`config.mk`:
```
export PLATFORM = asap7
export DESIGN_NAME = hls_slave_mem_loader
export DESIGN_NICKNAME = d
export VERILOG_FILES = /design/src/rtl/hls_tb_pkg.sv /design/src/rtl/hls_slave_access.sv /design/src/rtl/hls_slave_mem_loader.sv
export SDC_FILE = /design/constraint.sdc
export NUM_CORES = 1
export LEC_CHECK = 0
export ABC_AREA = 1
export BUFFER_PORTS_ARGS = -buffer_cell BUFx4_ASAP7_75t_R
export CORE_ASPECT_RATIO = 1.25
export CORE_MARGIN = 3
export CORE_UTILIZATION = 59
export CORNER = BC
export DETAILED_ROUTE_END_ITERATION = 16
export GPL_TIMING_DRIVEN = 1
export PLACE_DENSITY_LB_ADDON = 0.05
export SLEW_MARGIN = 10
export SYNTH_ARGS = -nofsm -noshare
export SYNTH_HDL_FRONTEND = slang
export SYNTH_HIERARCHICAL = 1
export SYNTH_MINIMUM_KEEP_SIZE = 0
export SYNTH_SLANG_ARGS = --single-unit
```
`constraint.sdc`:
```
# times in ps, capacitances in fF
create_clock -name clock -period 672 [get_ports clock]
set_input_delay 33.6 -clock clock [delete_from_list [all_inputs] [get_ports clock]]
set_output_delay 33.6 -clock clock [all_outputs]
set_load 0.5 [all_outputs]
```
`src/rtl/hls_tb_pkg.sv`:
```
// Shared types and constants for the HLS slave-port memory loader: FSM states,
// result status codes and the default slave-port field widths.
package hls_tb_pkg;

  typedef enum logic [2:0] {
    S_IDLE,
    S_COLLECT,
    S_WRITE,
    S_READ,
    S_START,
    S_RUN,
    S_REPORT
  } state_t;

  localparam logic [1:0] ST_OK       = 2'd0;
  localparam logic [1:0] ST_RUN_TO   = 2'd1;
  localparam logic [1:0] ST_MISMATCH = 2'd2;
  localparam logic [1:0] ST_SLAVE_TO = 2'd3;

  localparam int DEF_ADDR_W = 10;
  localparam int DEF_DATA_W = 64;
  localparam int DEF_SIZE_W = 7;

endpackage

```
`src/rtl/hls_slave_access.sv`:
```
// Single-channel slave handshake: flags completion when DataRdy meets an active
// request, and flags a timeout after TIMEOUT request cycles without DataRdy.
module hls_slave_access #(
  parameter int DATA_W  = 64,
  parameter int TIMEOUT = 1024
) (
  input  logic              clock,
  input  logic              reset,
  input  logic              req,
  input  logic              data_rdy,
  input  logic [DATA_W-1:0] rdata_in,
  output logic              done,
  output logic              timeout,
  output logic [DATA_W-1:0] rdata
);

  localparam int CNT_W = $clog2(TIMEOUT + 1);

  logic [CNT_W-1:0] wait_cnt;

  assign done    = req && data_rdy;
  assign timeout = req && !data_rdy && (wait_cnt == CNT_W'(TIMEOUT - 1));
  assign rdata   = rdata_in;

  // The counter restarts on every completion so back-to-back accesses
  // (write then verify read) each get a full timeout window.
  always_ff @(posedge clock) begin
    // NOTE: sequential state uses non-blocking assignments so every register
    // samples pre-edge values, independent of statement order.
    if (!reset || !req || data_rdy) wait_cnt <= '0;
    else if (!timeout)              wait_cnt <= wait_cnt + CNT_W'(1);
  end

endmodule

```
`src/rtl/hls_slave_mem_loader.sv`:
```
// Packs a little-endian byte stream into words, loads them through slave
// channel 0 (optionally verifying each), then starts the HLS core and times it.
module hls_slave_mem_loader
  import hls_tb_pkg::*;
#(
  parameter int ADDR_W        = DEF_ADDR_W,
  parameter int DATA_W        = DEF_DATA_W,
  parameter int SIZE_W        = DEF_SIZE_W,
  parameter int WORD_BYTES    = 4,
  parameter int VERIFY        = 1,
  parameter int SLAVE_TIMEOUT = 1024,
  parameter int MAX_CYCLES    = 200000000
) (
  input  logic                clock,
  input  logic                reset,
  input  logic [31:0]         cfg_base_addr,
  input  logic                cfg_valid,
  input  logic [7:0]          byte_data,
  input  logic                byte_valid,
  input  logic                byte_last,
  output logic                byte_ready,
  output logic [1:0]          S_oe_ram,
  output logic [1:0]          S_we_ram,
  output logic [2*ADDR_W-1:0] S_addr_ram,
  output logic [2*DATA_W-1:0] S_Wdata_ram,
  output logic [2*SIZE_W-1:0] S_data_ram_size,
  input  logic [2*DATA_W-1:0] Sout_Rdata_ram,
  input  logic [1:0]          Sout_DataRdy,
  output logic                start_port,
  input  logic                done_port,
  output logic                res_valid,
  output logic [31:0]         res_cycles,
  output logic [1:0]          res_status
);

  localparam int WB_W  = 8 * WORD_BYTES;
  localparam int CNT_W = $clog2(WORD_BYTES + 1);

  state_t             state;
  logic [31:0]        base, offset, run_cnt;
  logic [CNT_W-1:0]   count, count_inc;
  logic [WB_W-1:0]    word_buf, word_next, lane_mask;
  logic               last_seen;
  logic               we0, oe0;
  logic [ADDR_W-1:0]  addr0;
  logic [DATA_W-1:0]  wdata0;
  logic [SIZE_W-1:0]  size0;
  logic               acc_active, acc_done, acc_timeout, mismatch, retire, abort;
  logic [DATA_W-1:0]  acc_rdata;
  logic               byte_fire, word_full;
  logic [31:0]        byte_addr;
  logic               unused_bits;

  assign byte_fire  = byte_valid && byte_ready;
  assign word_full  = byte_last || (count == CNT_W'(WORD_BYTES - 1));
  assign count_inc  = count + CNT_W'(1);
  assign byte_addr  = base + offset;
  assign acc_active = (state == S_WRITE) || (state == S_READ);

  always_comb begin
    // NOTE: every always_comb output gets a default first, so no path can
    // leave it unassigned and infer a latch.
    word_next = word_buf;
    lane_mask = '0;
    for (int i = 0; i < WORD_BYTES; i++) begin
      if (CNT_W'(i) == count) word_next[8*i +: 8] = byte_data;
      if (CNT_W'(i) <  count) lane_mask[8*i +: 8] = 8'hFF;
    end
  end

  // Only the lanes actually written are compared; the slave may return
  // anything above them.
  assign mismatch = (state == S_READ) && ((acc_rdata[WB_W-1:0] & lane_mask) != word_buf);
  assign retire   = acc_active && acc_done && !((state == S_WRITE) && (VERIFY != 0)) && !mismatch;
  assign abort    = acc_active && (acc_timeout || (acc_done && mismatch));

  hls_slave_access #(
    .DATA_W  (DATA_W),
    .TIMEOUT (SLAVE_TIMEOUT)
  ) u_access (
    .clock    (clock),
    .reset    (reset),
    .req      (acc_active),
    .data_rdy (Sout_DataRdy[0]),
    .rdata_in (Sout_Rdata_ram[DATA_W-1:0]),
    .done     (acc_done),
    .timeout  (acc_timeout),
    .rdata    (acc_rdata)
  );

  always_ff @(posedge clock) begin
    if (!reset) begin
      state      <= S_IDLE;
      base       <= '0;
      offset     <= '0;
      count      <= '0;
      word_buf   <= '0;
      last_seen  <= 1'b0;
      run_cnt    <= '0;
      we0        <= 1'b0;
      oe0        <= 1'b0;
      addr0      <= '0;
      wdata0     <= '0;
      size0      <= '0;
      byte_ready <= 1'b0;
      start_port <= 1'b0;
      res_valid  <= 1'b0;
      res_cycles <= '0;
      res_status <= ST_OK;
    end else begin
      case (state)
        S_IDLE: if (cfg_valid) begin
          base       <= cfg_base_addr;
          offset     <= '0;
          count      <= '0;
          word_buf   <= '0;
          last_seen  <= 1'b0;
          res_cycles <= '0;
          res_status <= ST_OK;
          byte_ready <= 1'b1;
          state      <= S_COLLECT;
        end
        S_COLLECT: if (byte_fire) begin
          word_buf <= word_next;
          count    <= count_inc;
          if (word_full) begin
            last_seen  <= byte_last;
            byte_ready <= 1'b0;
            we0        <= 1'b1;
            addr0      <= byte_addr[ADDR_W-1:0];
            wdata0     <= DATA_W'(word_next);
            size0      <= SIZE_W'({count_inc, 3'b000});
            state      <= S_WRITE;
          end
        end
        S_WRITE: if (acc_done && (VERIFY != 0)) begin
          we0   <= 1'b0;
          oe0   <= 1'b1;
          state <= S_READ;
        end
        S_READ: ;
        S_START: begin
          start_port <= 1'b0;
          run_cnt    <= 32'd1;
          state      <= S_RUN;
        end
        S_RUN: begin
          if (done_port) begin
            res_cycles <= run_cnt;
            res_status <= ST_OK;
            res_valid  <= 1'b1;
            state      <= S_REPORT;
          end else if (run_cnt == 32'(MAX_CYCLES)) begin
            res_cycles <= 32'(MAX_CYCLES);
            res_status <= ST_RUN_TO;
            res_valid  <= 1'b1;
            state      <= S_REPORT;
          end else begin
            run_cnt <= run_cnt + 32'd1;
          end
        end
        S_REPORT: begin
          res_valid <= 1'b0;
          state     <= S_IDLE;
        end
        default: state <= S_IDLE;
      endcase

      // Word retirement and access failure are shared by WRITE and READ.
      if (retire) begin
        we0      <= 1'b0;
        oe0      <= 1'b0;
        addr0    <= '0;
        wdata0   <= '0;
        size0    <= '0;
        offset   <= offset + 32'(count);
        count    <= '0;
        word_buf <= '0;
        if (last_seen) begin
          start_port <= 1'b1;
          state      <= S_START;
        end else begin
          byte_ready <= 1'b1;
          state      <= S_COLLECT;
        end
      end
      if (abort) begin
        we0        <= 1'b0;
        oe0        <= 1'b0;
        addr0      <= '0;
        wdata0     <= '0;
        size0      <= '0;
        res_status <= acc_timeout ? ST_SLAVE_TO : ST_MISMATCH;
        res_valid  <= 1'b1;
        state      <= S_REPORT;
      end
    end
  end

  // Channel 1 is never used.
  assign S_we_ram        = {1'b0, we0};
  assign S_oe_ram        = {1'b0, oe0};
  assign S_addr_ram      = {{ADDR_W{1'b0}}, addr0};
  assign S_Wdata_ram     = {{DATA_W{1'b0}}, wdata0};
  assign S_data_ram_size = {{SIZE_W{1'b0}}, size0};

  assign unused_bits = ^{Sout_DataRdy[1], Sout_Rdata_ram[2*DATA_W-1:DATA_W], acc_rdata, byte_addr};

endmodule
```
==> results of run 1 <==
worst reg2reg max path, stage by stage, from the launching register on:
cell and delay, ps:
DFFHQNx1 82, INVx1 77, NAND2x1 24, XOR2x2 31, NOR2x1 9, NAND2x1 11, NOR2x1 11, NAND3x1 17
NOR2x1 13, AOI21x1 11, OAI21x1 75, NAND2x2 77, INVx1 21, OA21x2 18
flip-flops by register name, indices dropped and copies added (netlist names), 2 cells and up:
signal and count:
wdata0 32, addr0 10, res_status 2, offset 10, u_access/wait_cnt 11, res_cycles 32
size0 3, state 3, base 10, word_buf 32, run_cnt 32, count 3
power breakdown:
group / switching [mW] / total [mW] / leakage [nW] / internal [mW]
Clock: 0.170 / 0.461 / 6.97 / 0.291
Sequential: 0.0619 / 0.585 / 30.5 / 0.523
Combinational: 0.370 / 0.681 / 82.3 / 0.311
through the flow:
stage | utilization, % | hold slack, ps | instance area (sq um)
final | 65.0 | 4.99 | 188
after global routing | 65.0 | 1.65 | 188
after CTS | 65.0 | 2.90 | 188
after detailed placement | 62.0 | 36.3 | 179
after global placement | 62.0 | 36.1 | 179
after floorplan | - | 35.0 | 178
how the worst max path moves through the flow:
stage	from	to	slack, ps
floorplan	count[1]	word_buf[10]	372
global placement	count[2]	oe0	196
detailed placement	count[2]	we0	192
CTS	count[2]	oe0	191
global route	count[2]	oe0	176
finish	count[2]	oe0	191
what timing repair did:
action	in CTS	in global routing
hold endpoints to repair	11	0
hold buffers	17	0
setup buffers	0	0
layer usage:
layer,track usage [%],vias to the layer above
M1,-,4708
M3,18.9,638
M6,0,0
M7,0,-
M5,3.39,0
M2,17.2,6440
M4,5.29,141
layout make-up:
class,instances,area (sq um)
fillers,1609,101
multi-input cells,850,90.9
flip-flops and latches,186,54.2
repair buffers,158,15.6
inverters,236,10.4
clock buffers,27,6.69
tie cells,119,5.21
well taps,140,4.08
clock inverters,5,0.700
==> impl_metrics.csv, run 1 <==
group,metric,value,unit
sta,period_share,71.5,%
cts,cts.sinks,186,
critical_path,path_cells,"INVx1 -> NAND2x1 -> XOR2x2 -> NOR2x1 -> NAND2x1 -> NOR2x1 -> NAND3x1 -> NOR2x1 -> AOI21x1 -> OAI21x1 -> NAND2x2 -> INVx1 -> OA21x2",
layout,syn2layout_area_growth,8.35,%
layout,final_layout_size_suffix_gt1_share,26.9,%
place,io_buffers,140,
layout,nets,1750,
power_and_ir_drop,power_density,9200,mW/mm^2
critical_path,crit_fanout,36,
route,drt_iter0_markers,244,
critical_path,path_class,"reg -> reg",
critical_path,max_stage_delay,82,ps
critical_path,path_buf_inv,2,
cts,cts-resized-gates,0,
sta,finalSetupTns,0,ps
layout,fin_cells,1721,
route,drtAntennaViolNets,0,
floorplanning,die_w,21.3,um
critical_path,slowest_stage,"DFFHQNx1",
grt,gr-total-overflow,0,
logic_synthesis,yosys_warnings,33,
job,drv_cap,0,
critical_path,worstSetupStartpointType,"register",
floorplanning,initial_core_util,60.0,%
critical_path,rr_worst_depth,13,
power_and_ir_drop,leakage,120,nW
worst_hold_path,min_to,"base[2]",
cts,cts-root-buf,"BUFx4",
sta,tightest_slew,263,ps
power_and_ir_drop,max-vdd-ir-drop,4260,uV
critical_path,crit_family,"simple AND/OR/NAND/NOR gates",
sta,hold_violations,0,
sta,min_period,481,ps
cts,cts_made_buffers,17,
route,route.top_layer_used,"M5",
place,place_ws,192,ps
route,wl_m3,2050,um
grt,grt_pass1_vias,11200,
floorplanning,dieArea,537,sq um
layout,n_antenna_cell,0,
grt,grtUsageTotal,9.18,%
critical_path,critPathArrivalTime,540,ps
critical_path,crit_top_cell,"NOR2x1",
sta,slew_headroom,17.8,%
run_status,outcome,"finished, final reports clean",
cts,htree_levels,4,
place,place_congestion,0.581,
sta,finClkSkew,5.17,ps
sta,setup_viol,0,
route,wl_m2,1420,um
place,hpwl,3260,um
critical_path,critical_path_cell_count,13,
worst_hold_path,whs_path_depth,3,
logic_synthesis,avgSynthCellArea,0.115,sq um
worst_hold_path,hold_path.class,"in -> reg",
route,avgViaCountPerCell,6.93,
grt,grt_pass1_wl,6300,um
critical_path,cp_data_required_time,732,ps
cts,tritoncts,"built",
critical_path,r2r-end,"oe0",
layout,final_common_cell,"INVx1",
place,placed_cells,1672,
route,drc_errors,0,
critical_path,rrSetupSlack,191,ps
critical_path,reg2reg_from,"count[2]",
sta,fmax,2080,MHz
sta,drv_slew,0,
logic_synthesis,syn_area,173,sq um
worst_hold_path,hp-start,"cfg_base_addr[2]",
sta,layout_setup_ws,191,ps
floorplanning,rows,70,
route,m4_length,529,um
sta,grt_setup_unrepaired,"false",
floorplanning,die_y,25.2,um
route,vias,11900,
route,drtPass1Iterations,4,
floorplanning,ios,379,
cts,clk_latency,66,ps
layout,final_cell_mix,"233 x INVx1, 186 x DFFHQNx1, 168 x NAND2x1",
cts,path_clk_slew,15,ps
route,routed_wl,4230,um
floorplanning,core_area,289,sq um
critical_path,end_kind,"register",
route,routedWlPerCell,2.46,um
power_and_ir_drop,totalPowerFinal,1.73,mW
grt,grt_max_degree,66,
logic_synthesis,synthCells,1504,
cts,clockBufferDepth,2,
No activity file was read; power rests on OpenSTA's default activity.
==> run 2, diff against run 1 <==
Settings changed: ABC_AREA 1 to 0, CORE_UTILIZATION 59 to 48.
Clock period 672 ps to 430 ps, I/O delays scaled along.
==> run 2 against run 1 <==
Compared with the run above: fmax is 36% higher; critical path depth down 5; total power increased by 34%; global-route usage fell by 0.98 points; synthesized cell count decreased by 12%; worst hold slack got worse by 0.98 ps; non-clock buffer count grew 13; clock-buffer cell count fell by 1; first-iteration DRC count grew 4.9%; core utilization down 11 points; design area fell by 7.7%; critical path type unchanged.
==> impl_metrics.csv, run 2 <==
group,metric,value,unit
cts,htree_levels,4,
worst_hold_path,hold_path.class,"in -> reg",
cts,cts.sinks,186,
power_and_ir_drop,sw_frac_of_total,33.3,%
sta,period_share,82.0,%
place,placed_cells,1509,
grt,grt_max_degree,70,
grt,gr-total-overflow,0,
critical_path,max_stage_delay,70,ps
layout,nets,1583,
cts,postCtsSetupBuffers,0,
power_and_ir_drop,power_density,13400,mW/mm^2
cts,cts_made_buffers,17,
layout,final_layout_size_suffix_gt1_share,36.2,%
critical_path,critPathArrivalTime,414,ps
floorplanning,rows,74,
logic_synthesis,avgSynthCellArea,0.120,sq um
sta,setup_viol,0,
critical_path,rrSetupSlack,77,ps
layout,syn2layout_area_growth,9.17,%
worst_hold_path,hp-start,"done_port",
cts,tritoncts,"built",
floorplanning,die_w,22.3,um
power_and_ir_drop,p_int,1.55,mW
place,place_congestion,0.562,
job,drv_cap,0,
power_and_ir_drop,p_switching,0.773,mW
logic_synthesis,syn_area,159,sq um
sta,tightest_slew,164,ps
floorplanning,initial_core_util,49.0,%
critical_path,path_cells,"NAND3x1 -> AND2x2 -> XNOR2x2 -> AO21x1 -> OR4x1 -> OR3x1 -> AND2x4 -> OA211x2",
sta,finClkSkew,4.25,ps
power_and_ir_drop,max-vdd-ir-drop,6670,uV
sta,slew_headroom,48.8,%
sta,hold_violations,0,
layout,final_common_cell,"DFFHQNx1",
grt,grt_pass1_wl,6080,um
sta,fin_hold_ws,4.00,ps
critical_path,end_kind,"register",
layout,fin_util,53.5,%
sta,drv_slew,0,
power_and_ir_drop,leakage,112,nW
floorplanning,core_area,324,sq um
logic_synthesis,synthCells,1327,
logic_synthesis,yosys_warnings,33,
route,drt_iter0_markers,256,
critical_path,path_buf_inv,0,
route,avgViaCountPerCell,7.09,
cts,cts-root-buf,"BUFx4",
route,drc_errors,0,
floorplanning,die_y,26.3,um
run_status,outcome,"finished, final reports clean",
grt,grtUsageTotal,8.21,%
floorplanning,ios,379,
cts,cts-resized-gates,0,
route,wl_m2,1420,um
layout,fin_cells,1562,
route,m4_length,493,um
critical_path,slowest_stage,"DFFHQNx1",
sta,finalSetupTns,0,ps
critical_path,crit_start,"count[1]",
cts,holdBufCountCts,21,
place,hpwl,3190,um
place,io_buffers,140,
power_and_ir_drop,clkPwrFrac,26.1,%
power_and_ir_drop,pwr-share-seq,38.5,%
grt,grt_pass1_vias,10300,
route,wl_m3,1980,um
cts,path_clk_slew,15,ps
critical_path,crit_fanout,33,
sta,grt_setup_unrepaired,"false",
power_and_ir_drop,comb_power_share,35.4,%
critical_path,cp_data_required_time,491,ps
route,vias,11100,
route,routed_wl,4130,um
route,drtPass1Iterations,4,
layout,n_antenna_cell,0,
cts,clk_latency,65,ps
cts,clockBufferDepth,2,
layout,final_cell_mix,"186 x DFFHQNx1, 151 x INVx1, 141 x BUFx4",
sta,min_period,353,ps
critical_path,crit_family,"simple AND/OR/NAND/NOR gates",
floorplanning,dieArea,586,sq um
route,drtAntennaViolNets,0,
sta,fmax,2840,MHz
critical_path,path_class,"reg -> reg",
route,routedWlPerCell,2.64,um
critical_path,reg2reg_from,"count[1]",
critical_path,worstSetupStartpointType,"register",
-- run 2: worst min-delay path: stages --
cell and delay (ps):
BUFx4 21, AO21x1 18, OAI21x1 5, AND2x2 13
-- run 2: worst paths after layout --
kind / endpoint / cells after the start
worst max-delay path: word_buf[9] / 8
worst min-delay path: res_cycles[19] / 4
worst max register to register: word_buf[9] / 8
worst min register to register: offset[8] / 1
-- run 2: power groups by stage --
stage / sequential (mW) / combinational (mW) / clock, mW
finish: 0.892 / 0.821 / 0.606
global route: 0.898 / 0.861 / 0.631
global placement: 0.914 / 0.807 / 0
detailed placement: 0.914 / 0.810 / 0
CTS: 0.893 / 0.817 / 0.613
floorplan: 0.883 / 0.770 / 0
-- run 2: layer usage --
metal  up-vias  GRT usage [%]
M3         580           16.6
M1        4345              -
M7           -              0
M4         162           4.96
M6           0              0
M5           2           3.21
M2        5985           15.3
-- run 2: cell type report --
cell class | instances | area [sq um]
tie cells | 119 | 5.21
clock buffers | 26 | 5.28
multi-input cells | 752 | 80.1
flip-flops and latches | 186 | 54.2
inverters | 154 | 6.82
clock inverters | 6 | 0.525
repair buffers | 171 | 16.8
well taps | 148 | 4.32
fillers | 1767 | 150
-- run 2: through the flow --
step,setup WS [ps],cell area [sq um],power (mW)
2_1_floorplan,126,164,1.65
3_3_place_gp,78.3,166,1.72
3_5_place_dp,77.2,166,1.72
4_1_cts,79.8,173,2.32
5_1_grt,67.0,173,2.39
6_report,77.4,173,2.32
